## config.mk

```make
export PLATFORM = ihp-sg13g2
export DESIGN_NAME = fetch_unit
export DESIGN_NICKNAME = d
export VERILOG_FILES = /design/src/rtl/fetch_unit.sv
export SDC_FILE = /design/constraint.sdc
export NUM_CORES = 1
export LEC_CHECK = 0
export BUFFER_PORTS_ARGS = -buffer_cell sg13g2_buf_2
export CORE_MARGIN = 25
export CORE_UTILIZATION = 30
export DETAILED_ROUTE_END_ITERATION = 7
export PLACE_DENSITY = 0.5
export SYNTH_ARGS = -nofsm -noshare
export SYNTH_HDL_FRONTEND = slang
export SYNTH_SLANG_ARGS = --single-unit
export TNS_END_PERCENT = 10
```

## constraint.sdc

```tcl
create_clock -name clk -period 4.7 [get_ports clk]
set_input_delay 0 -clock clk [delete_from_list [all_inputs] [get_ports clk]]
set_output_delay 0 -clock clk [all_outputs]
set_load 0.01 [all_outputs]
```

## src/rtl/fetch_unit.sv

```systemverilog
// Instruction fetch front end: in-order imem requests, response queue toward decode,
// and branch/jump redirect with stale-response discard.
module fetch_unit #(
    parameter logic [31:0] RESET_PC = 32'h0000_3000,
    parameter int          DEPTH    = 2
) (
    input  logic        clk,
    input  logic        reset_n,
    output logic        imem_req_valid,
    output logic [31:0] imem_req_addr,
    input  logic        imem_req_ready,
    input  logic        imem_rsp_valid,
    input  logic [31:0] imem_rsp_data,
    output logic        instr_valid,
    output logic [31:0] Instr,
    output logic [31:0] PC,
    input  logic        instr_ready,
    input  logic        redirect_valid,
    input  logic [31:0] redirect_target
);
    localparam int PW = $clog2(DEPTH);
    localparam int CW = $clog2(DEPTH + 1);
    localparam int DW = 16;
    localparam logic [CW:0] CREDITS = (CW+1)'(DEPTH);

    typedef struct packed {
        logic [31:0] instr;
        logic [31:0] pc;
    } entry_t;

    entry_t        q     [DEPTH];
    logic [31:0]   pc_q  [DEPTH];
    logic [PW-1:0] rd_ptr, wr_ptr, pq_rd, pq_wr;
    logic [CW-1:0] count, outstanding;
    logic [DW-1:0] discard, discard_sum, discard_redir;
    logic [31:0]   fpc;
    logic          credit_ok, req_fire, rsp_drop, enq, deq;

    assign credit_ok      = ({1'b0, count} + {1'b0, outstanding}) < CREDITS;
    assign imem_req_valid = reset_n & ~redirect_valid & credit_ok;
    assign imem_req_addr  = fpc;
    assign req_fire       = imem_req_valid & imem_req_ready;

    assign rsp_drop = imem_rsp_valid & (redirect_valid | (discard != '0));
    assign enq      = imem_rsp_valid & ~rsp_drop;

    assign instr_valid = (count != '0);
    assign deq         = instr_valid & instr_ready;
    assign Instr       = instr_valid ? q[rd_ptr].instr : 32'h0;
    assign PC          = instr_valid ? q[rd_ptr].pc    : 32'h0;

    // Everything in flight becomes stale; a response landing this cycle is one of them.
    assign discard_sum   = discard + DW'(outstanding);
    assign discard_redir = (imem_rsp_valid && discard_sum != '0) ? discard_sum - DW'(1)
                                                                 : discard_sum;

    always_ff @(posedge clk or negedge reset_n) begin
        if (!reset_n)
            fpc <= RESET_PC;
        else if (redirect_valid)
            fpc <= redirect_target & ~32'h3;
        else if (req_fire)
            fpc <= fpc + 32'd4;
    end

    // Stale responses never read pc_q, so a redirect simply empties it; it then only
    // ever tags live requests, which the credit rule bounds to DEPTH.
    always_ff @(posedge clk) begin
        if (req_fire)
            pc_q[pq_wr] <= fpc;
        if (enq)
            q[wr_ptr] <= '{instr: imem_rsp_data, pc: pc_q[pq_rd]};
    end

    always_ff @(posedge clk or negedge reset_n) begin
        if (!reset_n) begin
            rd_ptr      <= '0;
            wr_ptr      <= '0;
            pq_rd       <= '0;
            pq_wr       <= '0;
            count       <= '0;
            outstanding <= '0;
            discard     <= '0;
        end else if (redirect_valid) begin
            rd_ptr      <= '0;
            wr_ptr      <= '0;
            pq_rd       <= '0;
            pq_wr       <= '0;
            count       <= '0;
            outstanding <= '0;
            discard     <= discard_redir;
        end else begin
            if (enq)      wr_ptr <= wr_ptr + PW'(1);
            if (deq)      rd_ptr <= rd_ptr + PW'(1);
            if (req_fire) pq_wr  <= pq_wr + PW'(1);
            if (enq)      pq_rd  <= pq_rd + PW'(1);
            count       <= count + CW'(enq) - CW'(deq);
            outstanding <= outstanding + CW'(req_fire) - CW'(enq);
            if (imem_rsp_valid && discard != '0)
                discard <= discard - DW'(1);
        end
    end
endmodule

```

* Word level (Yosys, flattened, before mapping) *
Memory sizes are Yosys's and may differ from the RTL's.
Index checks and enable logic that the tools add are counted.

cells by class
  add/sub/neg operators = 13
  magnitude comparators = 1
  multiplexer cells = 21
  bitwise operators = 9
  reductions and logical operators = 9

operator list
  operator               number
  $mux 32                4
  $mux 16                3
  $add 32x3->32 const B  1
  $reduce_bool 16->1     2
  $sub 16x1->16 const B  2
  $add 16x2->16          1
  $mux 1                 12
  $reduce_bool 2->1      5
  $and 1x1->1            6
  $add 1x1->1 const B    4
  $add 2x1->2            2
  $mux 2                 2
  $sub 2x1->2            2
  $add 2x2->3            1
  $lt 3x2->1 const B     1
  $logic_and 1x1->1      2
  $not 1->1              2
  $or 1x1->1             1

storage, ports and cells
  flip-flop bits (word level) = 56
  memory bits (writable) = 192
  input bits = 70
  output and inout port bits = 98
  logic and storage cells = 63
  memories = 2

memories
  name  depth  width  rd ports  clocked after memory_dff  wr ports  line  RTL
  q     2      64     1         0                         1         31    entry_t q [DEPTH];
  pc_q  2      32     1         0                         1         32    logic [31:0] pc_q [DEPTH];

* Depth between registers and ports, before layout *
Gate-level depths: netlist of run 1.

  depth in word-level cells = 8
  depth in mapped cells = 11

* Worst setup path before layout of run 1 *
Ideal clock, no wire load.

  path kind = register to register
  start = register discard[2]
  end = register discard[1]
  setup time = 0.127 ns
  arrival = 1.438 ns
  data required time = 4.573 ns
  slack = 3.134 ns
  cell stages (with the launch flop) = 12
  path buffers = 3
  period minus slack after synthesis = 1.566 ns
  path through = dfrbpq_1 buf_16 or4_1 buf_4 nor2_1 a221oi_1 buf_4 o21ai_1 a21oi_2 a221oi_1 mux2_1 o21ai_1

on the way
  longest elaborated chain between the ends = 5
  elaborated cells on any way between the ends = 8

RTL lines
  element                   line  RTL
  start: declaration        35    logic [DW-1:0] discard, discard_sum, discard_redir;
  start signal: assignment  91    discard <= discard_redir;
  start signal: assignment  100   discard <= discard - DW'(1);
  $add 16x2->16             53    assign discard_sum = discard + DW'(outstanding);
  $reduce_bool 16->1        54    assign discard_redir = (imem_rsp_valid && discard_sum != '0) ? discard_sum - DW'(1)
  $logic_and 1x1->1         54
  $mux 16                   54
  $mux 16                   84    end else if (redirect_valid) begin

Several ways; a longest one is shown, not always the timed one.
A chain may end at the register's enable or synchronous reset.

* Final worst setup path of run 1 *
  start = register discard[0]
  end = memory q[0][47] (netlist name)

on the way
  longest elaborated chain between the ends = 7

RTL lines
  element                       line  RTL
  $reduce_bool 16->1            44    assign rsp_drop = imem_rsp_valid & (redirect_valid | (discard != '0));
  $or 1x1->1                    44
  $and 1x1->1                   44
  $not 1->1                     45    assign enq = imem_rsp_valid & ~rsp_drop;
  $and 1x1->1                   45
  $mux 1                        71    if (enq)
  $mux 1 (not written as such)  72    q[wr_ptr] <= '{instr: imem_rsp_data, pc: pc_q[pq_rd]};
  end: declaration              31

No other way between the ends.

==> results of run 1 <==
critical path, delay by kind of cell, from the launching register on:
kind / cells / cell delay, ns
simple gates: 4 / 1.01
buf+inv: 4 / 0.81
mux: 1 / 0.21
flops: 1 / 0.23
state kept, by name (all words and copies together), names as in the netlist:
register / cells
q: 124
pc_q: 60
imem_req_addr: 30
discard: 16
count: 2
outstanding: 2
pq_rd: 1
pq_wr: 1
rd_ptr: 1
wr_ptr: 1
cell usage in the layout, fill, tap and decap left out, drive strengths merged:
cell type / count
a21o: 9
a21oi: 196
a221oi: 15
a22oi: 15
and2: 12
and3: 6
and4: 5
buf: 327
dfrbpq: 238
dlygate4sd3: 65
inv: 39
mux2: 97
nand2: 142
nand2b: 71
nand3: 21
nand3b: 2
nand4: 14
nor2: 103
nor2b: 35
nor3: 16
nor4: 14
o21ai: 81
or2: 11
or3: 2
or4: 6
tiehi: 184
tielo: 4
xnor2: 11
xor2: 12
path summary, 6_finish.rpt:
check                      slack [ns]  cells after the start           start     endpoint
setup / recovery                 2.31                      9      discard[0]     q[0][47]
hold / removal                   0.05                      4  imem_rsp_valid  discard[13]
setup reg to reg                 2.31                      9      discard[0]     q[0][47]
hold reg to reg                  0.28                      2     pc_q[0][10]  pc_q[0][10]
max in group asynchronous        3.69                      5         reset_n     count[1]
min in group asynchronous        0.35                      2         reset_n  discard[12]
stage by stage:
stage	total power [mW]	setup WS [ns]
after floorplan	3.45	3.13
after global placement	3.54	2.23
after detailed placement	3.55	2.24
after CTS	5.35	2.22
after global routing	5.50	2.03
final	5.31	2.31
cells in the mapped netlist (5+ instances only):
cell / count
dfrbpq_1: 238
a21oi_1: 192
nand2_1: 141
nor2_1: 100
mux2_1: 97
o21ai_1: 81
nand2b_1: 71
buf_1: 63
inv_1: 37
nor2b_1: 35
nand3_1: 21
buf_2: 20
buf_4: 18
a221oi_1: 15
a22oi_1: 15
buf_8: 15
nand4_1: 14
nor4_1: 13
and2_1: 12
xor2_1: 12
xnor2_1: 11
a21o_1: 9
nor3_1: 9
or2_1: 9
nor3_2: 7
or4_1: 6
and4_1: 5
power groups by stage:
stage	Sequential (mW)	Combinational (mW)	Clock, mW
6_report	3.08	0.476	1.75
5_1_grt	3.10	0.535	1.86
4_1_cts	3.08	0.479	1.78
3_5_place_dp	3.11	0.443	0
3_3_place_gp	3.10	0.442	0
2_1_floorplan	3.06	0.394	0
layer usage:
layer,GRT usage [%],vias up,part of all wire (%)
Metal2,13.4,4479,50
Metal1,-,5314,-
Metal5,0,-,0
Metal4,0.0246,0,0.93
Metal3,10.6,59,49
final cells by class:
class | instances | area, sq um
Fill cell | 4624 | 45500
Sequential cell | 238 | 11700
Multi-Input combinational cell | 896 | 9080
Timing Repair Buffer | 351 | 3430
Clock buffer | 41 | 1660
Tie cell | 188 | 1360
Inverter | 37 | 201
Clock inverter | 2 | 10.9
what timing repair did:
item	CTS	global route
hold endpoints to repair	100	0
resized for setup	0	0
endpoints found under the setup margin	0	0
hold buffers	65	0
kinds of logic (layout without fill, tap and decap cells):
kind of cell	after synthesis	count (layout)	synth area share (%)
muxes	97	97	7.91
other	2	188	0.0652
AOI/OAI and AO/OA	316	316	13.6
DFF	238	238	52.4
and+or+nand+nor	460	460	17.8
buffers and inverters	154	431	6.74
xor gates and xnor gates	23	23	1.50
==> impl_results.md, run 1 <==
* Mean routed wirelength per cell at 27.2 microns
* Rel. slew slack at 77.2%
* Overflow after GRT at 0
* DIE AREA at 104000 sq um
* DRT antenna net count at 0
* Layout Nets at 1821
* N_taps at 0
* Skew-Pair Late Insertion Delay at 0.30 ns
* Status: completed
* RSZ-0062 raised after global routing: no
* Placer Congestion at 0.530
* Slew @ Worst Pin at 0.572 ns
* Area share of the largest cell type after synthesis at 52.4%
* Metal2 wire length at 23800 microns
* Fmax at 419 MHz
* Max-fanout violation count at 0
* Setup violators final at 0
* Total Wirelength at 47700 microns
* Clk pwr share at 33.0%
* Power per Cell Area at 194 nW/um^2
* Most used cell, CP: buf_1
* CTS tree: built
* Chip Height at 322 microns
* Largest net degree at the start of global routing at 9
* Clock tree buffer depth at 3
* Synth Flop Type: dfrbpq_1
* Setup CP Type: reg2reg
* Fin area at 27400 sq um
* CP Capture Type: flip-flop
* Metal3 routed WL at 23500 microns
* DP Area at 24700 sq um
* Sink Count at 238
* Post-Syn Area per Cell at 17.3 sq um
* Library cells used by synthesis at 39
* DRT iter0 DRCs at 331
* Hold_ws at 0.0522 ns
* Post-CTS Setup Bufs at 0
* Area growth syn-to-layout at 23.2%
* First-pass GRT wire length at 72200 microns
* DP Wirelength at 37200 microns
* Vias per inst at 5.62
* DR WL Metal4 at 444 microns
* Hold Path Class: in2reg
* YS warnings at 1
* Tmin final at 2.39 ns
* Post-Syn Area at 22300 sq um
* Fin cells at 1753
* Placed Cells incl. Taps at 1645
* Peak supply drop at 0.00362 V
* Drt pass-1 iters at 5
* DRC at 0
* Switching pwr at 0.980 mW
* Pint at 4.33 mW
* Via count of the first global-routing pass at 10500
* Post-synthesis sequential area ratio at 52.4%
* CTS buffer count at 39
* Top Ports at 168
* Register bit total from synthesis at 238
* Worst path max stage delay at 0.33 ns
* H-tree Lvls at 3
* Sequential power share at 58.0%
* Synth area leaders: dfrbpq_1 52%, mux2_1 7.9%, a21oi_1 7.8%
* Critical path required time at 4.88 ns
* Core footprint at 72900 sq um
* Switching Fraction at 18.5%
* Setup TNS at 0 ns
* Final number of hold-violating endpoints at 0
* Layout Utilization at 37.6%
* Row count at 71
* Starting Density at 30.5%
* Port Buf Inserts at 161
* Post-route clock period utilization at 50.8%
* GRT Total Usage at 5.94%
* Ant. Diodes at 0
* Root buffer cell: buf_8
* Initial antenna violation count at 0
* Worst path cell trace: or4_1 > nor3_2 > nand3_1 > nor3_2 > buf_1 > buf_1 > buf_1 > buf_1 > mux2_1
* Die X at 322 microns
* Arr. time, crit path at 2.57 ns
* Mapped Cells at 1290
* Critical Path Start Type: flip-flop
* Synth area leader: dfrbpq_1
* Combinational share of power at 9.0%
* Share of layout cells above drive strength 1 at 12.7%
* Skew final at 0.0120 ns
* CP max-delay cell: or4_1
* Vias at 9852
* CTS clk-pin slew, worst paths at 0.03 ns
* Max-cap violations at 0
* Max-slew violations at 0
* Crit path max fanout at 8
* Leakage power total at 2980 nW
(Power assumes the default switching activity.)
==> run 2: changes to the inputs <==
==> constraint.sdc (replaced) <==
create_clock -name clk -period 2.2 [get_ports clk]
set_input_delay 0 -clock clk [delete_from_list [all_inputs] [get_ports clk]]
set_output_delay 0 -clock clk [all_outputs]
set_load 0.01 [all_outputs]
==> run 2 against run 1 <==
Compared with the run above: cell area rose by 1.1%; sequential share of layout area fell by 0.47 points; critical path depth fell by 1; worst hold slack better by 0.023 ns; worst setup slack got worse by 2.0 ns; register-to-register slack lost 2.0 ns; die area unchanged; sequential power increased by 110%; count of clock-buffer cells in the layout did not move; first-iteration DRC count up 0.91%; sequential cell count stayed put; total power is 110% higher; largest cell class unchanged; largest power group unchanged.
==> impl_results.md, run 2 (synthesized netlist as in run 1, its figures left out) <==
* Setup CP Type: reg2reg
* Critical path buffers and inverters at 0 (-4)
* Hold Path Class: in2reg
* Placed Cells incl. Taps at 1670 (+1.5%)
* DP Wirelength at 38200 microns (+2.7%)
* Largest net degree at the start of global routing at 9 (unchanged)
* Placer Congestion at 0.531 (+0.23%)
* Max-slew violations at 0 (unchanged)
* Area growth syn-to-layout at 24.5%
* Layout Nets at 1845 (+1.3%)
* Starting Density at 30.5% (unchanged)
* Top Ports at 168 (unchanged)
* Metal3 routed WL at 24100 microns (+2.6%)
* Max-cap violations at 0 (unchanged)
* Total Wirelength at 48800 microns (+2.1%)
* CP max-delay cell: o21ai_1
* Fmax at 526 MHz (+26%)
* Die X at 322 microns (unchanged)
* CTS tree: built
* Reg-to-Reg Start: discard[5]
* Power per Cell Area at 409 nW/um^2 (+110%)
* CTS clk-pin slew, worst paths at 0.03 ns (about the same)
* Slew @ Worst Pin at 0.546 ns (-0.0254 ns)
* First-pass GRT wire length at 74600 microns (+3.3%)
* Critical Path Start Type: flip-flop
* WP depth at 8 (-1)
* Metal2 wire length at 24000 microns (+0.92%)
* Row count at 71 (unchanged)
* Most used cell, CP: o21ai_1
* Skew final at 0.00865 ns (-0.00340 ns)
* Vias at 10000 (+1.6%)
* Initial antenna violation count at 0 (unchanged)
* DRT iter0 DRCs at 334 (+0.91%)
* DRC at 0 (unchanged)
* Filler instances at 4620 (-0.087%)
* GRT Total Usage at 6.14% (+0.19 points)
* Worst path cell trace: nand4_1 > or2_1 > o21ai_1 > nand2_2 > a21oi_2 > a22oi_1 > o21ai_1 > xor2_1
* Port Buf Inserts at 161 (unchanged)
* Post-CTS resize count at 0 (unchanged)
* Worst R2R Setup Slack at 0.30 ns (-2.01 ns)
* Via count of the first global-routing pass at 10900 (+3.8%)
* Tot Pwr at 11.3 mW (+110%)
* Chip Height at 322 microns (unchanged)
* Crit path max-delay family: compound AO/OA/AOI/OAI gates
* Cts hold-fix bufs at 64 (-1.5%)
* Drt pass-1 iters at 4 (-1)
* RSZ-0062 raised after global routing: no
* Core footprint at 72900 sq um (unchanged)
* DR WL Metal4 at 629 microns (+42%)
* Skew-Pair Late Insertion Delay at 0.30 ns (about the same)
* Worst reg-to-reg path cell count at 8 (-1)
* Tmin final at 1.90 ns (-0.488 ns)
* Setup violators final at 0 (unchanged)
* Max FFs per register at 124 (unchanged)
* Overflow after GRT at 0 (unchanged)
* Share of layout cells above drive strength 1 at 14.0% (+1.3 points)
* H-tree Lvls at 3 (unchanged)
* DRT antenna net count at 0 (unchanged)
* Max-fanout violation count at 0 (unchanged)
* Critical Path Start: discard[5]
* Vias per inst at 5.63 (+0.24%)
* Critical path required time at 2.37 ns (-2.51 ns)
* Crit path max fanout at 7 (-1)
* N_taps at 0 (unchanged)
* Top reg by flops: q
* Root buffer cell: buf_8
* CP Capture Type: flip-flop
* Ant. Diodes at 0 (unchanged)
* Worst setup endpoint: discard[6]
* Mean routed wirelength per cell at 27.4 microns (+0.77%)
* Status: completed
* Fin cells at 1777 (+1.4%)
* CTS buffer count at 39 (unchanged)
* Setup TNS at 0 ns (unchanged)
* Most common cell after layout, fill and taps aside: dfrbpq_1
* Leakage power total at 2970 nW (-0.50%)
* Reg-to-reg critical path endpoint: discard[6]
* Arr. time, crit path at 2.07 ns (-0.50 ns)
* DIE AREA at 104000 sq um (unchanged)
* Peak supply drop at 0.0118 V (+230%)
* Post-route clock period utilization at 86.4% (+36 points)
* Worst path max stage delay at 0.32 ns (about the same)
* Clock tree buffer depth at 3 (unchanged)
* Post-CTS Setup Bufs at 0 (unchanged)
* DR top layer: Metal4
* Sink Count at 238 (unchanged)
* Final number of hold-violating endpoints at 0 (unchanged)
* Rel. slew slack at 78.2% (+1.0 points)
* Most frequent cells in the layout: 238 x dfrbpq_1, 192 x a21oi_1, 184 x tiehi, 178 x buf_2, 141 x nand2_1
## run 2: report_power, final
| group | total, mW | switching, mW | internal, mW |
|---|---|---|---|
| registers | 6.59 | 0.219 | 6.37 |
| logic | 1.00 | 0.545 | 0.459 |
| clock network | 3.73 | 1.32 | 2.41 |
| total | 11.3 | 2.08 | 9.24 |
## run 2: how the worst min path moves through the flow
stage	start	to	slack (ns)	depth (start not counted)
global placement	redirect_target[12]	imem_req_addr[12]	0.14	2
CTS	imem_rsp_valid	discard[13]	0.04	4
finish	imem_rsp_valid	discard[13]	0.08	4
detailed placement	redirect_target[12]	imem_req_addr[12]	0.14	2
floorplan	redirect_target[13]	imem_req_addr[13]	0.07	1
global route	imem_rsp_valid	discard[13]	0.06	4
## run 2: tightest hold or removal path, stage by stage
cell,delay [ns]
buf_2,0.10
nand3_1,0.06
mux2_1,0.11
a21oi_1,0.06
## run 2: layer usage
layer   up-vias  track usage, %
Metal3       90            11.0
Metal1     5365               -
Metal5        -               0
Metal2     4556            13.8
Metal4        0               0
## run 2: layout make-up
cell class	count	area [sq um]	share of cell area [%]
Clock inverter	2	10.9	0.0393
Inverter	37	201	0.727
Clock buffer	41	1660	6.00
Multi-Input combinational cell	896	9080	32.8
Sequential cell	238	11700	42.1
Tie cell	188	1360	4.92
Timing Repair Buffer	375	3740	13.5
## run 2: metrics by stage
step / area (sq um) / worst slack (ns) / hold WS (ns) / utilization [%]
floorplan: 23600 / 0.634 / 0.0738 / -
global placement: 25000 / 0.337 / 0.143 / 34.3
detailed placement: 25000 / 0.326 / 0.143 / 34.3
CTS: 27700 / 0.316 / 0.0352 / 38.0
global route: 27700 / 0.109 / 0.0571 / 38.0
finish: 27700 / 0.300 / 0.0752 / 38.0
==> run 3: changes to the inputs <==
--- a/config.mk
+++ b/config.mk
@@ -9,7 +9,7 @@
 export CORE_MARGIN = 25
 export CORE_UTILIZATION = 30
 export DETAILED_ROUTE_END_ITERATION = 7
-export PLACE_DENSITY = 0.5
+export PLACE_DENSITY = 0.47
 export SYNTH_ARGS = -nofsm -noshare
 export SYNTH_HDL_FRONTEND = slang
 export SYNTH_SLANG_ARGS = --single-unit
==> run 3 against run 2 <==
Compared with the run above: non-clock buffer count is 13 lower; clock skew up 0.0045 ns; via count shrank 2.6%; clock power about the same; final cell count fell by 0.79%; sequential power is essentially flat; sequential cell count did not move; core utilization decreased by 0.20 points; cell area decreased by 0.52%; combinational power barely moved; worst hold slack better by 0.032 ns; register-to-register slack lost 0.05 ns; largest power group unchanged; highest routed layer unchanged.
==> impl_results.md, run 3 (synthesized netlist as in run 1, its figures left out) <==
* Top Usage Layer GRT: Metal2
* Power per Cell Area at 411 nW/um^2 (+0.65%)
* Chip Height at 322 microns (unchanged)
* Max FFs per register at 124 (unchanged)
* Worst path cell trace: and4_1 > nand4_1 > buf_2 > nor2_2 > nand3_1 > nor2_1 > a21oi_1 > o21ai_1 > nand3_1
* Ant. Diodes at 0 (unchanged)
* Mean routed wirelength per cell at 27.5 microns (+0.16%)
* Filler instances at 4672 (+1.1%)
* Metal3 Usage GRT at 10.4% (-0.55 points)
* Multi-input logic area at 9080 sq um (unchanged)
* Metal3 routed WL at 22900 microns (-5.2%)
* Post-CTS resize count at 0 (unchanged)
* DP Wirelength at 37700 microns (-1.5%)
* Row count at 71 (unchanged)
* Post-CTS Setup Bufs at 0 (unchanged)
* Initial antenna violation count at 0 (unchanged)
* DR WL Metal4 at 423 microns (-33%)
* Tmin final at 1.95 ns (+0.0493 ns)
* Status: completed
* Setup CP Type: reg2reg
* Max-slew violations at 0 (unchanged)
* DRT iter0 DRCs at 378 (+13%)
* Vias at 9747 (-2.6%)
* Reg area at 11700 sq um (unchanged)
* Top Ports at 168 (unchanged)
* Post-route clock period utilization at 88.6% (+2.2 points)
* Setup TNS at 0 ns (unchanged)
* Most used cell, CP: nand3_1
* Placer Congestion at 0.528 (-0.53%)
* H-tree Lvls at 3 (unchanged)
* Area growth syn-to-layout at 23.9%
* CP max-delay cell: nand3_1
* Hold Path Class: in2reg
* Clock tree buffer depth at 3 (unchanged)
* Rel. slew slack at 83.5% (+5.3 points)
* Max-fanout violation count at 0 (unchanged)
* DRC at 0 (unchanged)
* CTS tree: built
* Critical Path Start Type: flip-flop
* Metal2 wire length at 25200 microns (+4.8%)
* Port Buf Inserts at 161 (unchanged)
* Layout Nets at 1832 (-0.70%)
* Vias per inst at 5.53 (-1.9%)
* Critical path required time at 2.38 ns (about the same)
* Core footprint at 72900 sq um (unchanged)
* Root buffer cell: buf_8
* CTS buffer count at 39 (unchanged)
* Via count of the first global-routing pass at 10400 (-4.0%)
* Layout Utilization at 37.8% (-0.20 points)
* Peak supply drop at 0.00442 V (-63%)
* Drt pass-1 iters at 4 (unchanged)
* Total Wirelength at 48500 microns (-0.63%)
* Most common cell after layout, fill and taps aside: dfrbpq_1
* DIE AREA at 104000 sq um (unchanged)
* GRT Total Usage at 6.10% (-0.036 points)
* Slew @ Worst Pin at 0.414 ns (-0.132 ns)
* RSZ-0062 raised after global routing: no
* Skew-Pair Late Insertion Delay at 0.31 ns (about the same)
* Arr. time, crit path at 2.13 ns (+0.06 ns)
* Final number of hold-violating endpoints at 0 (unchanged)
* DRT antenna net count at 0 (unchanged)
* Most frequent cells in the layout: 238 x dfrbpq_1, 192 x a21oi_1, 184 x tiehi, 170 x buf_2, 141 x nand2_1
* Top reg by flops: q
* Skew final at 0.0132 ns (+0.00454 ns)
* Placed Cells incl. Taps at 1656 (-0.84%)
* PnR worst setup slack at 0.250 ns (-0.0493 ns)
* CP Capture Type: flip-flop
* Crit path max fanout at 8 (+1)
* Placement Setup Slack at 0.275 ns (-0.0515 ns)
* Sink Count at 238 (unchanged)
* Fmax at 513 MHz (-2.5%)
* Setup violators final at 0 (unchanged)
* GR Layer Usage Metal2 at 14.4% (+0.54 points)
* First-pass GRT wire length at 73300 microns (-1.8%)
* GR Metal4 Demand/Resource at 0% (unchanged)
* Max-cap violations at 0 (unchanged)
* Overflow after GRT at 0 (unchanged)
* Largest net degree at the start of global routing at 9 (unchanged)
* Starting Density at 30.5% (unchanged)
* Worst path max stage delay at 0.32 ns (about the same)
* Leakage power total at 2970 nW (about the same)
* Die X at 322 microns (unchanged)
* Share of layout cells above drive strength 1 at 13.5% (-0.46 points)
* CTS clk-pin slew, worst paths at 0.03 ns (about the same)
* Fin cells at 1763 (-0.79%)
* N_taps at 0 (unchanged)
-- run 3: cell types whose count changed in the layout (fill, tap and decap cells not counted) --
| cell | before | now |
|---|---|---|
| buf_1 | 124 | 121 |
| buf_2 | 178 | 170 |
| buf_4 | 4 | 3 |
| buf_8 | 14 | 12 |
| dlygate4sd3_1 | 64 | 65 |
| inv_1 | 39 | 37 |
| inv_2 | 0 | 1 |
-- run 3: repair_timing --
item,4_1_cts,5_1_grt
hold buffers,65,0
hold endpoints to repair,99,0
setup endpoints to repair,0,0
-- run 3: worst paths after layout --
check | start | end | slack, ns | cells past startpoint
worst max register to register | imem_req_addr[3] | imem_req_addr[22] | 0.25 | 9
max in group asynchronous | reset_n | imem_req_addr[23] | 1.36 | 4
worst min register to register | pc_q[0][15] | pc_q[0][15] | 0.28 | 2
min in group asynchronous | reset_n | imem_req_addr[5] | 0.19 | 2
worst min-delay path | imem_req_ready | imem_req_addr[9] | 0.11 | 6
worst max-delay path | imem_req_addr[3] | imem_req_addr[22] | 0.25 | 9
-- run 3: power breakdown --
part	switching, mW	internal (mW)	total, mW
sequential	0.211	6.37	6.58
combinational	0.558	0.457	1.01
clock	1.33	2.41	3.75
total	2.10	9.24	11.3
-- run 3: worst max-delay path, delay by kind of cell (launching register included) --
family	cells	cell delay, ns
flip-flops	1	0.27
AND/OR/NAND/NOR	6	1.17
AO/OA/AOI/OAI	2	0.23
buffers and inverters	1	0.16
-- run 3: layer usage --
layer	vias to the layer above	part of all wire, %
Metal1	5328	-
Metal2	4344	52
Metal3	75	47
Metal4	0	0.87
Metal5	-	0
-- run 3: area by class of cell --
type	count	share of cell area, %
Timing Repair Buffer	362	13.0
Inverter	37	0.730
Tie cell	188	4.95
Sequential cell	238	42.3
Clock buffer	41	6.03
Multi-Input combinational cell	896	32.9
Clock inverter	1	0.0263
-- run 3: metrics by stage --
stage          total power, mW  hold slack [ns]  instance area (sq um)
3_3_place_gp              7.57            0.172                  24800
2_1_floorplan             7.38           0.0738                  23600
5_1_grt                   11.8           0.0989                  27600
4_1_cts                   11.4           0.0749                  27600
3_5_place_dp              7.58            0.171                  24800
6_report                  11.3            0.107                  27600
